==> src/rtl/dma_priority_arb_pkg.sv <==
// Shared types and constants for the DMA request/priority stage.
// Optional feature macro: DMA_SW_REQ_EN (software request path).
package dma_priority_arb_pkg;

  localparam int NUM_DMA_CH = 4;

  // Polarity select values for the command register sense bits
  localparam logic DREQ_HIGH = 1'b0;
  localparam logic DREQ_LOW  = 1'b1;
  localparam logic DACK_LOW  = 1'b0;
  localparam logic DACK_HIGH = 1'b1;

  typedef enum logic [1:0] {
    CH0_SEL = 2'd0,
    CH1_SEL = 2'd1,
    CH2_SEL = 2'd2,
    CH3_SEL = 2'd3
  } CHANNEL_SELECT_e;

  // Arbiter states kept as plain constants so legacy code can compare raw codes
  typedef logic [1:0] ARB_STATE_e;
  localparam ARB_STATE_e A_IDLE  = 2'd0;
  localparam ARB_STATE_e A_REQ   = 2'd1;
  localparam ARB_STATE_e A_GRANT = 2'd2;

  // Search from 'start' upward with wrap 3->0; first set request wins.
  // Walking the offsets from the far end lets the nearest hit overwrite.
  function automatic logic [1:0] pick_winner(input logic [NUM_DMA_CH-1:0] req,
                                             input logic [1:0] start);
    logic [1:0] idx;
    logic [1:0] pick;
    pick = start;
    for (int k = NUM_DMA_CH - 1; k >= 0; k--) begin
      idx = start + 2'(k);
      if (req[idx]) pick = idx;
    end
    return pick;
  endfunction

endpackage

==> src/rtl/dma_priority_arb_req_sync.sv <==
// Multi-stage synchronizer for the asynchronous DREQ pins.
module dma_req_sync #(
  parameter int WIDTH       = 4,
  parameter int SYNC_STAGES = 2
) (
  input  logic             clk,
  input  logic             reset_n,
  input  logic [WIDTH-1:0] d,
  output logic [WIDTH-1:0] q
);

  logic [WIDTH-1:0] stg [SYNC_STAGES];

  // Shift each pin through the flop chain; cleared on reset
  always_ff @(posedge clk or negedge reset_n) begin
    if (!reset_n) begin
      for (int i = 0; i < SYNC_STAGES; i++) stg[i] <= '0;
    end else begin
      stg[0] <= d;
      for (int i = 1; i < SYNC_STAGES; i++) stg[i] <= stg[i-1];
    end
  end

  assign q = stg[SYNC_STAGES-1];

endmodule

==> src/rtl/dma_priority_arb.sv <==
// DMA request conditioning, priority resolution and HRQ/HLDA handshake.
// Delivers a frozen channel select and DACK to the timing FSM per service.
// Optional feature macro: DMA_SW_REQ_EN (include sw_req in the request set).
//
// state   | meaning
// A_IDLE  | no service pending; raise hrq when an enabled request appears
// A_REQ   | hrq high, winner tracked every cycle, waiting for hlda
// A_GRANT | channel frozen, dack active, waiting for svc_done or hlda loss
module dma_priority_arb
  import dma_priority_arb_pkg::*;
#(
  parameter int NUM_CH      = 4,
  parameter int SYNC_STAGES = 2
) (
  input  logic              clk,
  input  logic              reset_n,
  input  logic [NUM_CH-1:0] dreq,
  input  logic              cmd_dreq_sense,
  input  logic              cmd_dack_sense,
  input  logic              cmd_rot_pri,
  input  logic              cmd_ctrl_dis,
  input  logic [NUM_CH-1:0] mask,
  input  logic [NUM_CH-1:0] sw_req,
  input  logic              hlda,
  input  logic              svc_done,
  output logic              hrq,
  output logic [1:0]        ch_sel,
  output logic              ch_valid,
  output logic [NUM_CH-1:0] dack
);

  logic [NUM_CH-1:0] sync_dreq;
  logic [NUM_CH-1:0] hw_req;
  logic [NUM_CH-1:0] eff;
  logic [NUM_CH-1:0] dack_int;
  ARB_STATE_e        state;
  logic [1:0]        ptr;
  logic [1:0]        winner;
  CHANNEL_SELECT_e   sel_q;

  dma_req_sync #(
    .WIDTH      (NUM_CH),
    .SYNC_STAGES(SYNC_STAGES)
  ) u_req_sync (
    .clk    (clk),
    .reset_n(reset_n),
    .d      (dreq),
    .q      (sync_dreq)
  );

  assign hw_req = (sync_dreq ^ {NUM_CH{cmd_dreq_sense}}) & ~mask;

`ifdef DMA_SW_REQ_EN
  // Software requests skip both the mask and the synchronizer
  assign eff = hw_req | sw_req;
`else
  logic unused_sw_req;
  assign unused_sw_req = ^sw_req;
  assign eff = hw_req;
`endif

  // Fixed mode always searches from channel 0
  assign winner = pick_winner(eff, cmd_rot_pri ? ptr : 2'd0);

  // Arbitration handshake and grant freeze
  always_ff @(posedge clk or negedge reset_n) begin
    if (!reset_n) begin
      state    <= A_IDLE;
      hrq      <= 1'b0;
      ch_valid <= 1'b0;
      sel_q    <= CH0_SEL;
      dack_int <= '0;
      ptr      <= 2'd0;
    end else begin
      case (state)
        A_IDLE: begin
          // Also drops an hrq left high after svc_done once requests vanish
          hrq <= (|eff) && !cmd_ctrl_dis;
          if ((|eff) && !cmd_ctrl_dis) state <= A_REQ;
        end
        A_REQ: begin
          if (!(|eff)) begin
            hrq   <= 1'b0;
            state <= A_IDLE;
          end else if (hlda) begin
            sel_q    <= CHANNEL_SELECT_e'(winner);
            ch_valid <= 1'b1;
            dack_int <= NUM_CH'(1) << winner;
            state    <= A_GRANT;
          end
        end
        A_GRANT: begin
          // svc_done has precedence over a simultaneous hlda fall
          if (svc_done) begin
            ch_valid <= 1'b0;
            dack_int <= '0;
            hrq      <= (|eff) && !cmd_ctrl_dis;
            if (cmd_rot_pri) ptr <= sel_q + 2'd1;
            state    <= A_IDLE;
          end else if (!hlda) begin
            ch_valid <= 1'b0;
            dack_int <= '0;
            hrq      <= 1'b0;
            state    <= A_IDLE;
          end
        end
        default: begin
          state    <= A_IDLE;
          hrq      <= 1'b0;
          ch_valid <= 1'b0;
          dack_int <= '0;
        end
      endcase
    end
  end

  assign ch_sel = sel_q;
  assign dack   = dack_int ^ {NUM_CH{~cmd_dack_sense}};

endmodule

==> config.mk <==
export PLATFORM = ihp-sg13g2
export DESIGN_NAME = dma_priority_arb
export DESIGN_NICKNAME = d
export VERILOG_FILES = /design/src/rtl/dma_priority_arb_pkg.sv /design/src/rtl/dma_priority_arb_req_sync.sv /design/src/rtl/dma_priority_arb.sv
export SDC_FILE = /design/constraint.sdc
export NUM_CORES = 1
export LEC_CHECK = 0
export BUFFER_PORTS_ARGS = -buffer_cell sg13g2_buf_2
export CAP_MARGIN = 20
export CELL_PAD_IN_SITES_DETAIL_PLACEMENT = 1
export CELL_PAD_IN_SITES_GLOBAL_PLACEMENT = 1
export CORE_MARGIN = 20
export CORE_UTILIZATION = 30
export DETAILED_ROUTE_END_ITERATION = 12
export GPL_ROUTABILITY_DRIVEN = 1
export PLACE_DENSITY_LB_ADDON = 0.1
export SLEW_MARGIN = 20
export SYNTH_ARGS = -nofsm -noshare
export SYNTH_HDL_FRONTEND = slang
export SYNTH_SLANG_ARGS = --single-unit
==> constraint.sdc <==
create_clock -name clk -period 2.7 [get_ports clk]
set_input_delay 0.27 -clock clk [delete_from_list [all_inputs] [get_ports clk]]
set_output_delay 0.27 -clock clk [all_outputs]
set_load 0.02 [all_outputs]
==> impl_metrics.json, run 1 <==
{
  "yosysTopAreaCellShare_pct": 46.6,
  "cts_made_buffers": 5,
  "die_x_microns": 124,
  "die_area_sq_um": 15300,
  "gr-total-overflow": 0,
  "cts-root-buf": "buf_4",
  "tritoncts": "done",
  "drv_cap": 0,
  "synth_fp_nets": 153,
  "grt_max_degree": 9,
  "crit_required_ns": 2.75,
  "grt_pass1_vias": 1103,
  "fin_skew_ns": 0.00668,
  "drv_fanout": 0,
  "netlist_instances": 133,
  "grt_pass1_wl_microns": 6980,
  "crit_arrival_ns": 1.46,
  "antenna_found_initial": 0,
  "wl_per_cell_microns": 26.5,
  "fin_tns_setup_ns": 0,
  "fin_nets": 185,
  "worst_slew_pin_slew_ns": 0.230,
  "setup_viol": 0,
  "drc_errors": 0,
  "powerDensity_nw_per_um2": 375,
  "path_clk_slew_ns": 0.04,
  "r2r_cells": 6,
  "nFillCells": 487,
  "dp_hpwl_microns": 3540,
  "port_buffers": 23,
  "layout_commonest_cell": "buf_2",
  "syn_area_sq_um": 2100,
  "cp-start-kind": "input port",
  "grt_use_total_pct": 4.10,
  "h-tree-depth": 2,
  "slew_violations": 0,
  "routed_wl_microns": 4320,
  "p_total_w": 0.000897,
  "ys_seq_area_share_pct": 46.6,
  "core_area_sq_um": 6630,
  "end_kind": "flip-flop",
  "fmax_mhz": 709,
  "crit_fanout": 8,
  "hold_path_depth": 1,
  "place_inst": 158,
  "syn2layout_area_growth_pct": 13.7,
  "ys_warn_count": 1,
  "taps": 0,
  "ioPinCount": 28,
  "post-route-min-period_ns": 1.41,
  "vias": 1003,
  "worstHoldPathType": "input port to flip-flop",
  "drive_gt1_share_pct": 19.0,
  "syn_avg_cell_area_sq_um": 15.8,
  "hold_viol": 0,
  "criticalPathCategory": "input port to flip-flop",
  "viasPerCell": 6.15,
  "synth_cell_types": 28,
  "antenna_cells_inserted": 0,
  "drt_iter0_markers": 55,
  "cts_resized": 0,
  "layout_common_cells": "buf_2 (23), dfrbpq_1 (20), o21ai_1 (13)",
  "clk_latency_ns": 0.19,
  "rsz0062_at_grt": "false",
  "yosysTopAreaCell": "dfrbpq_1",
  "gp_congestion": 0.473,
  "leakage_nw": 260,
  "layout.cells.non_filler": 163,
  "clockBufferDepth": 2,
  "hold_buffers": 0,
  "multi_input_area_sq_um": 1040,
  "cts.sinks": 20,
  "period_share_pct": 52.2,
  "ff_latch_area_sq_um": 980,
  "slew_headroom_pct": 90.8,
  "ys_ff_latch": 20,
  "peakVddDrop_mv": 2.26,
  "die_y_microns": 124,
  "ant_nets": 0,
  "std_cell_rows": 21,
  "status": "completed",
  "start_util_pct": 31.7,
  "netlist_top_cells_area": "dfrbpq_1 (47%), o21ai_1 (5.6%), xnor2_1 (4.1%)",
  "cts_setup_buffers": 0,
  "first_pass_iters": 4
}
## routing by layer
layer   routed length (microns)  up-vias  track usage (%)
Metal1                        -      551                -
Metal2                     2560      446             11.0
Metal3                     1710        6             6.05
Metal4                       52        0                0
Metal5                        0        -                0
## logic make-up (layout without fill, tap and decap cells)
kind of cell,count (synthesis),in the layout,synth area share [%]
DFF,20,20,46.6
buffers and inverters,13,43,3.89
muxes,2,2,1.73
xor gates and xnor gates,10,10,6.91
AOI/OAI and AO/OA,32,32,15.9
and+or+nand+nor,56,56,25.0
## cell usage after synthesis
cell and instances:
a21o_1 3, a21oi_1 8, a221oi_1 5, a22oi_1 3, and2_1 5, and4_1 2, buf_1 1, buf_4 1
dfrbpq_1 20, inv_1 11, mux2_1 2, nand2_1 7, nand2b_1 7, nand2b_2 1, nand3_1 5, nand3b_1 2
nand4_1 3, nor2_1 11, nor2_2 1, nor2b_1 1, nor3_1 4, nor4_1 3, o21ai_1 13, or2_1 1
or2_2 1, or4_1 2, xnor2_1 6, xor2_1 4
## power by group
part,total [W],switching [W],internal (W)
sequential,0.000530,0.0000393,0.000491
combinational,0.000234,0.000133,0.000101
clock,0.000133,0.0000648,0.0000681
total,0.000897,0.000237,0.000659
## critical path, stage by stage
cell      delay, ns
buf_2          0.08
buf_1          0.17
nand2b_1       0.12
a221oi_1       0.22
a221oi_1       0.17
o21ai_1        0.09
nand4_1        0.22
o21ai_1        0.12
## sequential cells by signal, indices dropped and copies added (netlist names)
register / flops
ch_sel: 2
ch_valid: 1
dack_int: 4
hrq: 1
ptr: 2
state: 2
u_req_sync.q: 4
u_req_sync.stg: 4
## per-stage QoR
stage               utilization (%)  hold slack [ns]  instance area (sq um)  setup WS (ns)
global route                   36.0            0.152                   2390           1.13
global placement               34.9            0.186                   2320           1.12
detailed placement             34.9            0.187                   2320           1.11
CTS                            36.0            0.159                   2390           1.30
floorplan                         -            0.184                   2100           1.48
finish                         36.0            0.168                   2390           1.29
## final timing paths
path / start / slack (ns) / end
setup / recovery: cmd_dreq_sense / 1.29 / dack_int[0]
setup reg to reg: u_req_sync.q[3] / 1.33 / dack_int[0]
hold / removal: dreq[1] / 0.17 / u_req_sync.stg[5]
max in group asynchronous: reset_n / 2.11 / dack_int[0]
hold reg to reg: u_req_sync.stg[5] / 0.19 / u_req_sync.q[1]
min in group asynchronous: reset_n / 0.30 / hrq
## cell type report
class	count	share of cell area, %
Inverter	11	2.51
Timing Repair Buffer	27	9.95
Clock buffer	5	3.04
Sequential cell	20	41.0
Multi-Input combinational cell	100	43.5
Power figures use the tool's default switching activity.
==> run 2, diff against run 1 <==
==> constraint.sdc (replaced) <==
create_clock -name clk -period 1.15 [get_ports clk]
set_input_delay 0.115 -clock clk [delete_from_list [all_inputs] [get_ports clk]]
set_output_delay 0.115 -clock clk [all_outputs]
set_load 0.02 [all_outputs]
==> run 2 against run 1 <==
- the run now ends with setup timing unresolved
- final area increased by 13%
- global-route usage increased by 0.43 points
- register-to-register slack got worse by 1.4 ns
- clock-buffer cell count unchanged
- sequential cell count unchanged
- power increased by 150%
- worst setup slack got worse by 1.3 ns
- first-iteration DRC count decreased by 29%
==> impl_metrics.json, run 2 (same netlist as run 1, synthesis figures left out) <==
{
  "antenna_found_initial": 0,
  "fin_skew_ns": 0.00774,
  "fin_nets": 216,
  "dp_hpwl_microns": 3860,
  "crit_arrival_ns": 1.25,
  "ant_nets": 0,
  "path_clk_slew_ns": 0.04,
  "antenna_cells_inserted": 0,
  "drv_fanout": 0,
  "fin_area_sq_um": 2700,
  "cts_made_buffers": 5,
  "grt_max_degree": 9,
  "std_cell_rows": 21,
  "grt_pass1_wl_microns": 7840,
  "metal3_length_microns": 1940,
  "metal2Wirelength_microns": 2800,
  "start_util_pct": 31.7,
  "die_area_sq_um": 15300,
  "hold_viol": 0,
  "dr_wl_metal4_microns": 65,
  "taps": 0,
  "grt_pass1_vias": 1252,
  "worstHoldPathType": "input port to flip-flop",
  "die_x_microns": 124,
  "drt_iter0_markers": 39,
  "core_area_sq_um": 6630,
  "die_y_microns": 124,
  "crit_chain": "xor2_1 > buf_2 > nand2_1 > and2_1 > o21ai_1 > buf_1 > and4_1 > a21o_1",
  "status": "complete, but fails checks",
  "post-route-min-period_ns": 1.17,
  "port_buffers": 23,
  "clockBufferDepth": 2,
  "tritoncts": "done",
  "powerDensity_nw_per_um2": 816,
  "criticalPathCategory": "flip-flop to flip-flop",
  "gp_congestion": 0.473,
  "wl_per_cell_microns": 24.8,
  "routed_wl_microns": 4810,
  "violations": "setup timing",
  "cp-start-kind": "flip-flop",
  "clk_latency_ns": 0.19,
  "gr-total-overflow": 0,
  "rsz0062_at_grt": "true",
  "layout_commonest_cell": "buf_2",
  "crit_required_ns": 1.23,
  "crit_slowest_cell": "dfrbpq_2",
  "worst_slew_pin_slew_ns": 0.219,
  "peakVddDrop_mv": 4.14,
  "cts-root-buf": "buf_4",
  "cp_slowest_stage_delay_ns": 0.19,
  "slew_violations": 0,
  "slew_headroom_pct": 91.3,
  "first_pass_iters": 3,
  "fin_ws_ns": -0.0245,
  "period_share_pct": 102,
  "placed_area_sq_um": 2540,
  "leakage_nw": 242,
  "place_inst": 186,
  "drc_errors": 0,
  "critical-path-top-delay-family": "simple AND/OR/NAND/NOR gates",
  "drv_cap": 0,
  "cts.sinks": 20,
  "multi_input_area_sq_um": 1080,
  "ioPinCount": 28,
  "ff_latch_area_sq_um": 985,
  "vias": 1113,
  "hold_slack_ns": 0.0179,
  "h-tree-depth": 2,
  "viasPerCell": 5.74,
  "layout_common_cells": "buf_2 (28), buf_1 (27), dfrbpq_1 (17)",
  "end_kind": "flip-flop",
  "crit_fanout": 4,
  "crit_buf_inv": 2,
  "setup_viol": 5,
  "fmax_mhz": 851,
  "grt_use_total_pct": 4.52,
  "nFillCells": 479,
  "layout.cells.non_filler": 194,
  "drive_gt1_share_pct": 23.7,
  "syn2layout_area_growth_pct": 28.5
}
## run 2: changes by cell type in the layout (fill, tap and decap cells not counted), sizes merged
cell and change:
dlygate4sd3 +2, buf +29
## run 2: timing repair
action                                 in CTS  in global routing
cloned                                      0                  0
gates resized for setup                     5                  6
pin swaps                                   4                  5
setup endpoints to repair                   6                  8
setup buffers                               1                  0
hold buffers                                0                  2
endpoints found under the hold margin       0                  2
## run 2: worst register-to-register path, stage by stage (launching register included)
cell,delay (ns)
dfrbpq_2,0.19
xor2_1,0.13
buf_2,0.12
nand2_1,0.07
and2_1,0.09
o21ai_1,0.12
buf_1,0.10
and4_1,0.16
a21o_1,0.10
## run 2: path summary, 6_finish.rpt
check | from | endpoint | slack, ns | cells after the start
setup / recovery | u_req_sync.q[3] | dack_int[3] | -0.02 | 8
min in group asynchronous | reset_n | state[1] | 0.15 | 1
setup reg to reg | u_req_sync.q[3] | dack_int[3] | -0.02 | 8
hold reg to reg | u_req_sync.stg[5] | u_req_sync.q[1] | 0.19 | 0
max in group asynchronous | reset_n | ptr[1] | 0.70 | 2
hold / removal | dreq[3] | u_req_sync.stg[7] | 0.02 | 1
## run 2: cell type report
type | count | area share (%)
Clock buffer | 5 | 2.69
Inverter | 11 | 2.22
Multi-Input combinational cell | 100 | 39.9
Sequential cell | 20 | 36.5
Timing Repair Buffer | 58 | 18.7
## run 2: routing by layer
| metal | GRT usage, % | vias up | share of wire, % |
|---|---|---|---|
| Metal1 | - | 609 | - |
| Metal2 | 12.0 | 496 | 58 |
| Metal3 | 6.76 | 8 | 40 |
| Metal4 | 0 | 0 | 1.4 |
| Metal5 | 0 | - | 0 |
## run 2: metrics by stage
step,util [%],setup TNS (ns),setup WS (ns),power [W]
2_1_floorplan,-,0,0.0253,0.00160
3_3_place_gp,38.3,-0.244,-0.0551,0.00187
3_5_place_dp,38.3,-0.415,-0.0997,0.00189
4_1_cts,39.9,-0.0663,-0.0227,0.00222
5_1_grt,40.7,-0.759,-0.145,0.00234
6_report,40.7,-0.0745,-0.0245,0.00220
## run 2: power by group
part	switching (W)	total (W)	internal (W)
Combinational	0.000355	0.000653	0.000298
Clock	0.000148	0.000308	0.000160
Sequential	0.0000879	0.00124	0.00115
Total	0.000591	0.00220	0.00161
==> run 3, diff against run 2 <==
--- a/config.mk
+++ b/config.mk
@@ -13,8 +13,10 @@
 export CORE_UTILIZATION = 30
 export DETAILED_ROUTE_END_ITERATION = 12
 export GPL_ROUTABILITY_DRIVEN = 1
+export MAX_ROUTING_LAYER = Metal4
 export PLACE_DENSITY_LB_ADDON = 0.1
 export SLEW_MARGIN = 20
 export SYNTH_ARGS = -nofsm -noshare
 export SYNTH_HDL_FRONTEND = slang
 export SYNTH_SLANG_ARGS = --single-unit
+export TNS_END_PERCENT = 100
==> constraint.sdc (replaced) <==
create_clock -name clk -period 1.2 [get_ports clk]
set_input_delay 0.12 -clock clk [delete_from_list [all_inputs] [get_ports clk]]
set_output_delay 0.12 -clock clk [all_outputs]
set_load 0.02 [all_outputs]
==> run 3 against run 2 <==
- the flow still finishes with violations (setup timing)
- clock skew fell by 0.0014 ns
- register-to-register slack improved by 0.02 ns
- maximum frequency shrank 2.3%
- cell count is 3.1% lower
- sequential cell count did not move
- largest power group unchanged
- highest routed layer unchanged
==> impl_metrics.json, run 3 (same netlist as run 1, synthesis figures left out) <==
{
  "status": "complete, but fails checks",
  "violations": "setup timing",
  "min_from": "dreq[3]",
  "setup_viol": 1,
  "grt_use_metal3_pct": 6.42,
  "hold_viol": 0,
  "swShare_pct": 27.0,
  "slew_headroom_pct": 90.6,
  "fin_skew_ns": 0.00633,
  "grt_use_total_pct": 5.95,
  "fin_area_sq_um": 2620,
  "placed_area_sq_um": 2480,
  "busiest_layer": "Metal2",
  "drc_errors": 0,
  "p_comb_share_pct": 28.5,
  "gp_congestion": 0.580,
  "drive_gt1_share_pct": 23.4,
  "leakage_nw": 245,
  "use_metal2_pct": 11.1,
  "grt_pass1_vias": 1176,
  "intPower_w": 0.00152,
  "fin_tns_setup_ns": -0.00273,
  "syn2layout_area_growth_pct": 24.7,
  "critical-path-top-delay-family": "compound AO/OA/AOI/OAI gates",
  "dr_wl_metal4_microns": 170,
  "cp_slowest_stage_delay_ns": 0.20,
  "clockBufferDepth": 2,
  "crit_required_ns": 1.27,
  "port_buffers": 23,
  "ioPinCount": 28,
  "die_area_sq_um": 15300,
  "end_kind": "flip-flop",
  "antenna_found_initial": 0,
  "routed_wl_microns": 4720,
  "r2r-start": "u_req_sync.q[3]",
  "fin_nets": 210,
  "fin_util_pct": 39.5,
  "taps": 0,
  "metal2Wirelength_microns": 2630,
  "die_y_microns": 124,
  "start_util_pct": 31.7,
  "h-tree-depth": 2,
  "cp-start-kind": "flip-flop",
  "grt_pass1_wl_microns": 7250,
  "first_pass_iters": 4,
  "drv_cap": 0,
  "drt_iter0_markers": 42,
  "min_to": "u_req_sync.stg[7]",
  "ant_nets": 0,
  "antenna_cells_inserted": 0,
  "peakVddDrop_mv": 3.77,
  "cts-root-buf": "buf_4",
  "criticalPathCategory": "flip-flop to flip-flop",
  "clkPwrFrac_pct": 14.3,
  "crit_arrival_ns": 1.28,
  "cts.sinks": 20,
  "grt_max_degree": 9,
  "p_sw_w": 0.000565,
  "dp_hpwl_microns": 3740,
  "metal3_length_microns": 1920,
  "gr-total-overflow": 0,
  "path_clk_slew_ns": 0.04,
  "crit_slowest_cell": "dfrbpq_2",
  "crit_buf_inv": 2,
  "post-route-min-period_ns": 1.20,
  "powerDensity_nw_per_um2": 797,
  "hold_path_depth": 1,
  "wl_per_cell_microns": 25.1,
  "tritoncts": "done",
  "layout_common_cells": "buf_2 (27), buf_1 (25), dfrbpq_1 (18)",
  "seq_power_share_pct": 57.2,
  "rsz0062_at_grt": "true",
  "std_cell_rows": 21,
  "crit_fanout": 4,
  "slew_violations": 0,
  "cts_made_buffers": 5,
  "worstHoldPathType": "input port to flip-flop",
  "r2r_setup_slack_ns": -0.003,
  "crit_chain": "xor2_1 > buf_2 > nand3_1 > a221oi_1 > o21ai_1 > buf_1 > a21oi_2 > a21o_1",
  "vias": 1150,
  "period_share_pct": 100,
  "nFillCells": 490,
  "fmax_mhz": 831,
  "worst_slew_pin_slew_ns": 0.235,
  "r2r_cells": 8,
  "die_x_microns": 124,
  "layout_commonest_cell": "buf_2",
  "fin_ws_ns": -0.00273,
  "viasPerCell": 6.12,
  "use_metal4_pct": 0.182,
  "r2r_end": "dack_int[3]",
  "drv_fanout": 0,
  "core_area_sq_um": 6630,
  "clk_latency_ns": 0.19
}
==> run 3: changes by cell type in the layout (fill, tap and decap cells not counted), sizes merged <==
cell	delta
dlygate4sd3	-2
buf	-4
==> run 3: layout make-up <==
cell class | instances | area, sq um | area share, %
clock buffer | 5 | 72.6 | 2.77
sequential | 20 | 983 | 37.5
inverter | 11 | 59.9 | 2.29
multi-input combinational | 100 | 1080 | 41.1
timing repair buffer | 52 | 426 | 16.3
==> run 3: power groups by stage <==
| stage | registers [W] | clock network [W] | logic, W |
|---|---|---|---|
| after floorplan | 0.00121 | 0 | 0.000322 |
| after detailed placement | 0.00121 | 0 | 0.000580 |
| after global routing | 0.00122 | 0.000342 | 0.000654 |
| after global placement | 0.00120 | 0 | 0.000571 |
| final | 0.00119 | 0.000298 | 0.000596 |
| after CTS | 0.00120 | 0.000317 | 0.000592 |
==> run 3: repair_timing <==
action                     CTS  global route
setup endpoints to repair    5             6
setup buffers                0             3
hold buffers                 0             0
gates resized for setup      5             5
pin swaps                    4             4
==> run 3: worst max path at each step <==
stage	from	endpoint	slack [ns]	cells after the start
5_1_grt	u_req_sync.q[3]	dack_int[0]	-0.08	7
2_1_floorplan	u_req_sync.q[3]	dack_int[0]	0.08	6
4_1_cts	u_req_sync.q[0]	dack_int[0]	0.009	7
6_report	u_req_sync.q[3]	dack_int[3]	-0.003	8
3_5_place_dp	cmd_dreq_sense	dack_int[3]	-0.08	9
3_3_place_gp	cmd_dreq_sense	dack_int[3]	-0.04	9
==> run 3: stage by stage <==
stage                     power [W]  worst slack [ns]  hold WS [ns]  instances
after floorplan             0.00153            0.0753         0.152        133
after global placement      0.00177           -0.0439         0.186        180
after detailed placement    0.00179           -0.0826         0.187        180
after CTS                   0.00211           0.00878        0.0116        185
after global routing        0.00221           -0.0834       0.00235        188
final                       0.00209          -0.00273        0.0217        188
==> run 3: metal layers <==
| layer | up-vias | part of all wire, % |
|---|---|---|
| Metal2 | 522 | 56 |
| Metal1 | 596 | - |
| Metal4 | 0 | 3.6 |
| Metal5 | - | 0 |
| Metal3 | 32 | 41 |
==> run 3: worst reg2reg max path: stages (launching register included) <==
cell	delay, ns
dfrbpq_2	0.20
xor2_1	0.13
buf_2	0.12
nand3_1	0.10
a221oi_1	0.16
o21ai_1	0.10
buf_1	0.09
a21oi_2	0.07
a21o_1	0.12
